`src/rtl/diffeq_datapath_if.sv`:
```
// Controller-to-datapath bundle for the Euler differential-equation solver.
// The controller (master) drives phase code, load strobes and operand word.
interface diffeq_datapath_if #(
  parameter int WIDTH = 16
);

  logic [2:0]       state;
  logic             load_x;
  logic             load_dx;
  logic             load_u;
  logic             load_a;
  logic [WIDTH-1:0] data_in;
  logic             compute_done;
  logic             continue_while;
  logic [WIDTH-1:0] x_out;
  logic [WIDTH-1:0] y_out;
  logic [WIDTH-1:0] u_out;

  modport master (
    output state,
    output load_x,
    output load_dx,
    output load_u,
    output load_a,
    output data_in,
    input  compute_done,
    input  continue_while,
    input  x_out,
    input  y_out,
    input  u_out
  );

  modport slave (
    input  state,
    input  load_x,
    input  load_dx,
    input  load_u,
    input  load_a,
    input  data_in,
    output compute_done,
    output continue_while,
    output x_out,
    output y_out,
    output u_out
  );

endinterface

```
`src/rtl/diffeq_datapath.sv`:
```
// Datapath for one Euler step of y'' + 3xy' + 3y = 0, sequenced by phase codes
// from an external controller; each compute phase lasts three cycles.
module diffeq_datapath #(
  parameter int WIDTH = 16
) (
  input logic         clk,
  input logic         reset,
  diffeq_datapath_if.slave bus
);

  typedef enum logic [2:0] {
    PH_IDLE   = 3'b000,
    PH_READ   = 3'b001,
    PH_C1     = 3'b010,
    PH_C2     = 3'b011,
    PH_C3     = 3'b100,
    PH_C4     = 3'b101,
    PH_DONE   = 3'b110,
    PH_UNUSED = 3'b111
  } phase_e;

  typedef enum logic [1:0] {
    SEQ_IDLE = 2'd0,
    SEQ_CYC1 = 2'd1,
    SEQ_CYC2 = 2'd2
  } seq_e;

  phase_e phase;
  phase_e prevState_q, prevState_d;
  seq_e   seq_q, seq_d;
  logic   justReset_q;
  logic   computeDone_q, computeDone_d;
  logic   isCompute, phaseStart, opFirst, opSecond;

  logic [WIDTH-1:0] x_q, x_d, dx_q, dx_d, u_q, u_d, a_q, a_d, y_q, y_d;
  logic [WIDTH-1:0] m1_q, m1_d, m2_q, m2_d, m3_q, m3_d, m4_q, m4_d;
  logic [WIDTH-1:0] m5_q, m5_d, yn_q, yn_d;
  logic [WIDTH-1:0] mulA, mulB, product, tripleIn, triple;

  assign phase     = phase_e'(bus.state);
  assign isCompute = (phase == PH_C1) || (phase == PH_C2) ||
                     (phase == PH_C3) || (phase == PH_C4);

  // Phase sequencer. A code seen on the cycle right after reset is treated as
  // already current, so a controller parked in a compute code does not
  // retrigger a phase just because reset cleared the previous-state register.
  always_comb begin
    seq_d         = SEQ_IDLE;
    computeDone_d = 1'b0;
    opFirst       = 1'b0;
    opSecond      = 1'b0;
    prevState_d   = phase;
    phaseStart    = isCompute && !justReset_q && (phase != prevState_q);
    if (phaseStart) begin
      opFirst = 1'b1;
      seq_d   = SEQ_CYC1;
    end else if (isCompute && (phase == prevState_q)) begin
      case (seq_q)
        SEQ_CYC1: begin
          opSecond      = 1'b1;
          computeDone_d = 1'b1;
          seq_d         = SEQ_CYC2;
        end
        default: seq_d = SEQ_IDLE;
      endcase
    end
  end

  // Operand steering for the single shared multiplier and the 3*v adder.
  always_comb begin
    mulA     = u_q;
    mulB     = dx_q;
    tripleIn = x_q;
    case (phase)
      PH_C2: begin
        mulA     = m2_q;
        mulB     = m1_q;
        tripleIn = y_q;
      end
      PH_C3: begin
        mulA = m4_q;
        mulB = dx_q;
      end
      default: ;
    endcase
  end

  assign product = mulA * mulB;
  assign triple  = (tripleIn << 1) + tripleIn;

  always_comb begin
    x_d  = x_q;
    dx_d = dx_q;
    u_d  = u_q;
    a_d  = a_q;
    y_d  = y_q;
    m1_d = m1_q;
    m2_d = m2_q;
    m3_d = m3_q;
    m4_d = m4_q;
    m5_d = m5_q;
    yn_d = yn_q;
    case (phase)
      PH_IDLE, PH_READ: begin
        if (bus.load_x) begin
          x_d = bus.data_in;
          y_d = '0;
        end
        if (bus.load_dx) dx_d = bus.data_in;
        if (bus.load_u)  u_d  = bus.data_in;
        if (bus.load_a)  a_d  = bus.data_in;
      end
      PH_C1: begin
        if (opFirst)       m1_d = product;
        else if (opSecond) m2_d = triple;
      end
      PH_C2: begin
        if (opFirst)       m3_d = product;
        else if (opSecond) m4_d = triple;
      end
      PH_C3: begin
        if (opFirst)       m5_d = product;
        else if (opSecond) yn_d = y_q + m1_q;
      end
      PH_C4: begin
        if (opSecond) begin
          u_d = u_q - m3_q - m5_q;
          y_d = yn_q;
          x_d = x_q + dx_q;
        end
      end
      default: ;
    endcase
  end

  always_ff @(posedge clk) begin
    if (reset) begin
      prevState_q   <= PH_IDLE;
      seq_q         <= SEQ_IDLE;
      justReset_q   <= 1'b1;
      computeDone_q <= 1'b0;
      x_q  <= '0;
      dx_q <= '0;
      u_q  <= '0;
      a_q  <= '0;
      y_q  <= '0;
      m1_q <= '0;
      m2_q <= '0;
      m3_q <= '0;
      m4_q <= '0;
      m5_q <= '0;
      yn_q <= '0;
    end else begin
      prevState_q   <= prevState_d;
      seq_q         <= seq_d;
      justReset_q   <= 1'b0;
      computeDone_q <= computeDone_d;
      x_q  <= x_d;
      dx_q <= dx_d;
      u_q  <= u_d;
      a_q  <= a_d;
      y_q  <= y_d;
      m1_q <= m1_d;
      m2_q <= m2_d;
      m3_q <= m3_d;
      m4_q <= m4_d;
      m5_q <= m5_d;
      yn_q <= yn_d;
    end
  end

  assign bus.compute_done   = computeDone_q;
  assign bus.continue_while = $signed(x_q) < $signed(a_q);
  assign bus.x_out          = x_q;
  assign bus.y_out          = y_q;
  assign bus.u_out          = u_q;

endmodule

```
`src/flat_wrapper.sv`:
```
// flat-port wrapper written by rule: the top's interface ports become plain ports
module diffeq_datapath_flat 
#(
  parameter int WIDTH = 16
)
  (clk, reset, bus_state, bus_load_x, bus_load_dx, bus_load_u, bus_load_a, bus_data_in, bus_compute_done, bus_continue_while, bus_x_out, bus_y_out, bus_u_out);
  diffeq_datapath_if #(.WIDTH(WIDTH)) bus_i ();
  input logic clk;
  input logic reset;
  input wire logic [$bits(bus_i.state)-1:0] bus_state;
  input wire logic [$bits(bus_i.load_x)-1:0] bus_load_x;
  input wire logic [$bits(bus_i.load_dx)-1:0] bus_load_dx;
  input wire logic [$bits(bus_i.load_u)-1:0] bus_load_u;
  input wire logic [$bits(bus_i.load_a)-1:0] bus_load_a;
  input wire logic [$bits(bus_i.data_in)-1:0] bus_data_in;
  output wire logic [$bits(bus_i.compute_done)-1:0] bus_compute_done;
  output wire logic [$bits(bus_i.continue_while)-1:0] bus_continue_while;
  output wire logic [$bits(bus_i.x_out)-1:0] bus_x_out;
  output wire logic [$bits(bus_i.y_out)-1:0] bus_y_out;
  output wire logic [$bits(bus_i.u_out)-1:0] bus_u_out;
  assign bus_i.state = bus_state;
  assign bus_i.load_x = bus_load_x;
  assign bus_i.load_dx = bus_load_dx;
  assign bus_i.load_u = bus_load_u;
  assign bus_i.load_a = bus_load_a;
  assign bus_i.data_in = bus_data_in;
  assign bus_compute_done = bus_i.compute_done;
  assign bus_continue_while = bus_i.continue_while;
  assign bus_x_out = bus_i.x_out;
  assign bus_y_out = bus_i.y_out;
  assign bus_u_out = bus_i.u_out;
  diffeq_datapath #(.WIDTH(WIDTH)) u_core (.clk(clk), .reset(reset), .bus(bus_i));
endmodule
```
`config.mk`:
```
export PLATFORM = asap7
export DESIGN_NAME = diffeq_datapath_flat
export DESIGN_NICKNAME = d
export VERILOG_FILES = /design/src/rtl/diffeq_datapath_if.sv /design/src/rtl/diffeq_datapath.sv /design/src/flat_wrapper.sv
export SDC_FILE = /design/constraint.sdc
export NUM_CORES = 1
export LEC_CHECK = 0
export BUFFER_PORTS_ARGS = -buffer_cell BUFx2_ASAP7_75t_R
export CAP_MARGIN = 20
export CORE_ASPECT_RATIO = 2
export CORE_UTILIZATION = 55
export CORNER = BC
export DETAILED_ROUTE_END_ITERATION = 12
export GPL_TIMING_DRIVEN = 0
export PLACE_DENSITY_LB_ADDON = 0.05
export SYNTH_ARGS = -nofsm -noshare
export SYNTH_HDL_FRONTEND = slang
export SYNTH_SLANG_ARGS = --single-unit
```
`constraint.sdc`:
```
# times in ps, capacitances in fF
create_clock -name clk -period 762 [get_ports clk]
set_input_delay 76.2 -clock clk [delete_from_list [all_inputs] [get_ports clk]]
set_output_delay 76.2 -clock clk [all_outputs]
set_load 0.5 [all_outputs]
```
==> out/metrics.csv, run 1 <==
metric,value,unit
status,"complete, no violations",
grt_pass1_vias,14700,
cts_made_buffers,17,
synth_top_cell_area_share,24.5,%
syn-cell-area,218,um^2
maxCapViolCount,0,
hold_end,u_core.justReset_q,
setup_viol,0,
hold_viol,0,
hold_buffers,0,
path_max_fanout,10,
start_util,55.3,%
h-tree-depth,4,
ir_worst_vdd,0.00239,V
pin_count,75,
die_area,485,um^2
grtUsageTotal,14.9,%
cts_sinks,183,
place_inst,2053,
worst-endpoint-required,809,ps
tritoncts,built,
clock_skew,6.21,ps
drt_drc_violations_left,0,
wirelength,5980,um
cts.path.max_buffers,2,
dr.pass1.iters,4,
setup_slack,22.9,ps
maxSlewViolCount,0,
power.density,4830,nW/um^2
fin_crit_sh,97.0,%
synthMostInstantiatedCell,INVx1,
synth_area_leaders,"DFFHQNx1 (24%), FAx1 (10%), XNOR2x2 (8.1%), OA211x2 (8.0%), NAND2x1 (5.5%)",
postCtsResizedCells,0,
r2r_cells,24,
vias,16200,
synthArstFlopShare,0,%
timing.rr.start,u_core.bus.u_out[1],
fp.dieH,30.2,um
syn_nets,1905,
die_w,16.1,um
ys_types,43,
power_leakage,172,nW
cts-root-buf,BUFx8,
worst_pin_slew,98.5,ps
max_freq,1.35,GHz
antennaDiodeCount,0,
clk_latency,62,ps
yosysTopAreaCell,DFFHQNx1,
stdcell_count,2084,
core_area,394,um^2
dp_hpwl,4860,um
dp_worst_setup_slack,-41.0,ps
hold_start,reset,
r2r_end,u_core.m3_q[15],
synthCells,1771,
hp-class,input port to register,
grt_overflow_total,0,
syn2layout_area_growth,9.07,%
port_buffers,74,
nFillCells,2093,
reg2reg_slack,70,ps
fin_crit,739,ps
rsz0062_at_grt,no,
cp-start-kind,input port,
final_net_count,1998,
critical_path_class,input port to register,
layout-drive-gt1-share,42.5,%
synth-seq-cells,183,
ys_top_cells_by_count,"INVx1 (261), DFFHQNx1 (183), OA211x2 (149)",
maxSlewHeadroom,69.2,%
worstPathArrival,786,ps
num_rows,104,
drtIter0Drc,388,
ys_seq_area_share,24.5,%
dpl_cell_area,230,um^2
clk_pin_slew,10,ps
synthFlopType,DFFHQNx1,
end_kind,register,
place.gp.congestion,0.647,
grt_pass1_wl,8730,um
finish.instance_area,238,um^2
ant_nets,0,
syn_avg_cell_area,0.123,um^2
min_path_cells,1,
postCtsSetupRepairBufs,0,
yosysWarnings,1,
grt_max_degree,17,
viasPerCell,7.76,
routedWlPerCell,2.87,um
worst max-delay path: stages:
cell     delay (ps)
BUFx2            18
INVx2            12
BUFx6f           16
AND3x1           33
BUFx3            26
AND2x2           18
AO21x1           24
BUFx2            32
NOR2x1           18
FAx1             51
FAx1             55
FAx1             58
FAx1             42
INVx1            17
FAx1             34
INVx1            15
FAx1             20
XNOR2x2          30
XNOR2x2          21
XNOR2x2          26
XNOR2x2          21
XNOR2x2          25
XNOR2x2          22
XNOR2x1          18
XNOR2x1          22
OA211x2          24
area by class of cell:
cell class                      instances  area [um^2]  area share, %
Timing Repair Buffer                   74         5.39           2.27
Clock buffer                           27         7.46           3.14
Tap cell                              208         6.07           2.55
Buffer                                117         9.05           3.81
Sequential cell                       183         53.4           22.4
Multi-Input combinational cell       1208          144           60.6
Clock inverter                          4        0.846          0.356
Inverter                              263         11.5           4.86
cells by family (layout without fill, tap and decap cells):
| logic type | after synthesis | after routing | share of synthesized area, % |
|---|---|---|---|
| compound gates | 393 | 393 | 20.2 |
| xor+xnor | 166 | 166 | 12.3 |
| fa+ha+maj | 183 | 183 | 14.7 |
| buf+inv | 380 | 485 | 9.45 |
| flops | 183 | 183 | 24.5 |
| simple gates | 466 | 466 | 19.0 |
how the worst max path moves through the flow:
stage | start | end | cells after the start
2_1_floorplan | bus_state[1] | u_core.m1_q[15] | 24
3_3_place_gp | bus_state[2] | u_core.m1_q[15] | 26
3_5_place_dp | bus_state[2] | u_core.m1_q[15] | 26
4_1_cts | bus_state[2] | u_core.m1_q[15] | 26
5_1_grt | bus_state[2] | u_core.m1_q[15] | 26
6_report | bus_state[2] | u_core.m1_q[15] | 26
state kept, by name (all words and copies together), names as in the netlist:
register                 count
u_core.bus.compute_done      1
u_core.m2_q                 16
u_core.dx_q                 16
u_core.yn_q                 16
u_core.bus.x_out            16
u_core.m4_q                 16
u_core.m3_q                 16
u_core.m5_q                 16
u_core.a_q                  16
u_core.bus.y_out            16
u_core.prevState_q           3
u_core.bus.u_out            16
u_core.seq_q                 2
u_core.justReset_q           1
u_core.m1_q                 16
routing by layer:
| layer | GRT usage [%] | routed length, um |
|---|---|---|
| M2 | 31.0 | 1980 |
| M3 | 32.6 | 3160 |
| M4 | 2.99 | 569 |
| M5 | 4.94 | 252 |
| M6 | 0.0911 | 4 |
| M7 | 0.313 | 15 |
placed cells by master, fill, tap and decap left out, types with 4 or more instances in the layout:
cell      instances
AND2x2           65
AND3x1           21
AND4x1           18
AO21x1          115
AO22x1            8
AO31x2            7
AO32x1            5
AOI211x1         10
AOI21x1          22
BUFx16f          16
BUFx2           179
BUFx3             8
BUFx4f            5
DFFHQNx1        183
FAx1            109
INVx1           261
MAJx2            74
NAND2x1         137
NOR2x1          110
OA211x2         149
OA21x2           53
OA22x2            7
OAI21x1           5
OR2x2            59
OR3x1            46
OR4x1             4
XNOR2x1          11
XNOR2x2         110
XOR2x2           45
report_power, final:
| part | internal, W | switching [W] | total [W] |
|---|---|---|---|
| sequential | 0.000377 | 0.0000129 | 0.000390 |
| combinational | 0.000149 | 0.000168 | 0.000317 |
| clock | 0.000281 | 0.000162 | 0.000443 |
| total | 0.000807 | 0.000343 | 0.00115 |
per-stage QoR:
| step | TNS (ps) | utilization, % | power, W | hold WS (ps) |
|---|---|---|---|---|
| 2_1_floorplan | 0 | - | 0.000663 | 41.4 |
| 3_3_place_gp | -94.7 | 58.2 | 0.000713 | 43.0 |
| 3_5_place_dp | -122 | 58.2 | 0.000715 | 43.1 |
| 4_1_cts | 0 | 60.3 | 0.00115 | 15.7 |
| 5_1_grt | 0 | 60.3 | 0.00117 | 15.6 |
| 6_report | 0 | 60.3 | 0.00115 | 19.0 |
No activity file was read; power rests on OpenSTA's default activity.
==> inputs of run 2 (changes only) <==
Settings changed: CAP_MARGIN 20 to not set, CELL_PAD_IN_SITES_DETAIL_PLACEMENT set to 1, CELL_PAD_IN_SITES_GLOBAL_PLACEMENT set to 1, CORE_UTILIZATION 55 to 50.
==> out/metrics.csv, run 2 (synthesis results as in run 1) <==
metric,value,unit,change
timing.rr.start,u_core.bus.u_out[1],,unchanged
crit_path_start,bus_state[1],,was bus_state[2]
power_switching,0.000345,W,was 0.000343 W
final_net_count,1998,,unchanged
postCtsSetupRepairBufs,0,,unchanged
cts.path.max_buffers,2,,unchanged
grt_max_degree,17,,unchanged
cts-root-buf,BUFx8,,unchanged
clk_pin_slew,11,ps,was 10 ps
wl_m3,3530,um,was 3160 um
maxSlewViolCount,0,,unchanged
hold_buffers,0,,unchanged
r2r_end,u_core.m5_q[15],,was u_core.m3_q[15]
port_buffers,74,,unchanged
power_leakage,172,nW,about the same
drt_drc_violations_left,0,,unchanged
maxSlewHeadroom,68.5,%,was 69.2%
layout_common_cells,"INVx1 (261), DFFHQNx1 (183), BUFx2 (182)",,"was INVx1 (261), DFFHQNx1 (183), BUFx2 (179)"
path_max_fanout,10,,unchanged
stdcell_count,2095,,was 2084
num_rows,109,,was 104
grt_pass1_vias,15500,,was 14700
cp-start-kind,input port,,unchanged
dp_worst_setup_slack,-40.3,ps,was -41.0 ps
hold_start,reset,,unchanged
wirelength,6400,um,was 5980 um
worst_pin_slew,101,ps,was 98.5 ps
grt_overflow_total,0,,unchanged
critical_path_class,input port to register,,unchanged
dr.pass1.iters,4,,unchanged
core_area,432,um^2,was 394 um^2
pin_count,75,,unchanged
nFillCells,3074,,was 2093
layout-drive-gt1-share,42.6,%,was 42.5%
dp_hpwl,5240,um,was 4860 um
clk_latency,70,ps,was 62 ps
hold_viol,0,,unchanged
place.gp.congestion,0.609,,was 0.647
power.density,4880,nW/um^2,was 4830 nW/um^2
ir_worst_vdd,0.00249,V,was 0.00239 V
min_path_cells,1,,unchanged
wl_m2,2220,um,was 1980 um
clock_skew,15.3,ps,was 6.21 ps
max_freq,1.35,GHz,about the same
syn2layout_area_growth,9.07,%,about the same
worstPathArrival,792,ps,was 786 ps
hold_end,u_core.justReset_q,,unchanged
cts_made_buffers,17,,unchanged
r2r_cells,24,,unchanged
fin_crit,740,ps,was 739 ps
routedWlPerCell,3.06,um,was 2.87 um
reg2reg_slack,62,ps,was 70 ps
postCtsResizedCells,0,,unchanged
cts_sinks,183,,unchanged
setup_viol,0,,unchanged
ant_nets,0,,unchanged
p_sw_share,29.7,%,was 29.8%
viasPerCell,7.68,,was 7.76
maxCapViolCount,0,,unchanged
worst-endpoint-required,814,ps,was 809 ps
hp-class,input port to register,,unchanged
p_comb_share,27.4,%,was 27.6%
grt_pass1_wl,9360,um,was 8730 um
die_area,529,um^2,was 485 um^2
fin_crit_sh,97.1,%,was 97.0%
p_seq_share,33.6,%,was 33.9%
vias,16100,,was 16200
grtUsageTotal,14.6,%,was 14.9%
h-tree-depth,4,,unchanged
antennaDiodeCount,0,,unchanged
utilization,55.0,%,was 60.3%
end_kind,register,,unchanged
drtIter0Drc,335,,was 388
setup_slack,22.1,ps,was 22.9 ps
status,"complete, no violations",,unchanged
power_frac_clock,39.0,%,was 38.5%
tritoncts,built,,unchanged
die_w,16.8,um,was 16.1 um
dr_wl_m4,459,um,was 569 um
start_util,50.4,%,was 55.3%
rsz0062_at_grt,no,,unchanged
p_int,0.000815,W,was 0.000807 W
place_inst,2063,,was 2053
mostFrequentLayoutCell,INVx1,,unchanged
fp.dieH,31.5,um,was 30.2 um
run 2: cell count changes in the layout (fill, tap and decap cells not counted):
cell / change
BUFx12: -1
BUFx2: +3
BUFx24: +1
BUFx4f: -3
CKINVDCx5p33: -2
INVx3: +2
INVx5: -2
INVx6: +3
run 2: routing by layer:
layer	share of wire, %	GRT usage, %	vias to the layer above
M1	-	-	5689
M2	35	30.7	9392
M3	55	33.7	913
M4	7.2	2.23	100
M5	2.9	3.44	4
M6	0	0	2
M7	0.11	0.146	-
run 2: worst max-delay path by stage:
stage                                 end  slack [ps]  cells past startpoint
after floorplan           u_core.m1_q[15]          54                     24
after global placement    u_core.m1_q[15]         -37                     25
after detailed placement  u_core.m5_q[15]         -40                     25
after CTS                 u_core.m5_q[15]          24                     25
after global routing      u_core.m5_q[15]           5                     25
final                     u_core.m5_q[15]          22                     25
run 2: final cells by class:
type                    instances  area, um^2  share of cell area (%)
clock buffers                  27        7.54                    3.17
repair buffers                 74        5.39                    2.27
clock inverters                 5       0.496                   0.208
well taps                     218        6.36                    2.67
plain buffers                 117        9.05                    3.81
flip-flops and latches        183        53.4                    22.4
multi-input cells            1208         144                    60.6
inverters                     263        11.5                    4.85
run 2: power by group through the flow:
stage          clock network (W)  logic [W]  registers [W]
2_1_floorplan                  0   0.000266       0.000397
3_5_place_dp                   0   0.000317       0.000400
3_3_place_gp                   0   0.000314       0.000400
4_1_cts                 0.000450   0.000318       0.000390
5_1_grt                 0.000463   0.000328       0.000390
6_report                0.000453   0.000318       0.000390
run 2: critical path: stages:
cell and delay, ps:
BUFx2 17, BUFx2 27, AND3x1 36, BUFx3 25, AND2x2 18, AO21x1 26, BUFx2 33, NOR2x1 18
FAx1 49, FAx1 54, FAx1 60, FAx1 45, INVx1 16, FAx1 32, INVx1 14, FAx1 20
XNOR2x2 30, XNOR2x2 21, XNOR2x2 25, XNOR2x2 21, XNOR2x2 25, XNOR2x2 22, XNOR2x1 18, XNOR2x1 23
OA211x2 25
run 2: stage by stage:
stage	power (W)	instance area [um^2]	TNS [ps]	hold slack, ps
after floorplan	0.000663	218	0	41.4
after global placement	0.000714	230	-109	43.0
after detailed placement	0.000717	230	-125	43.1
after CTS	0.00116	238	0	15.6
after global routing	0.00118	238	0	12.5
final	0.00116	238	0	13.5
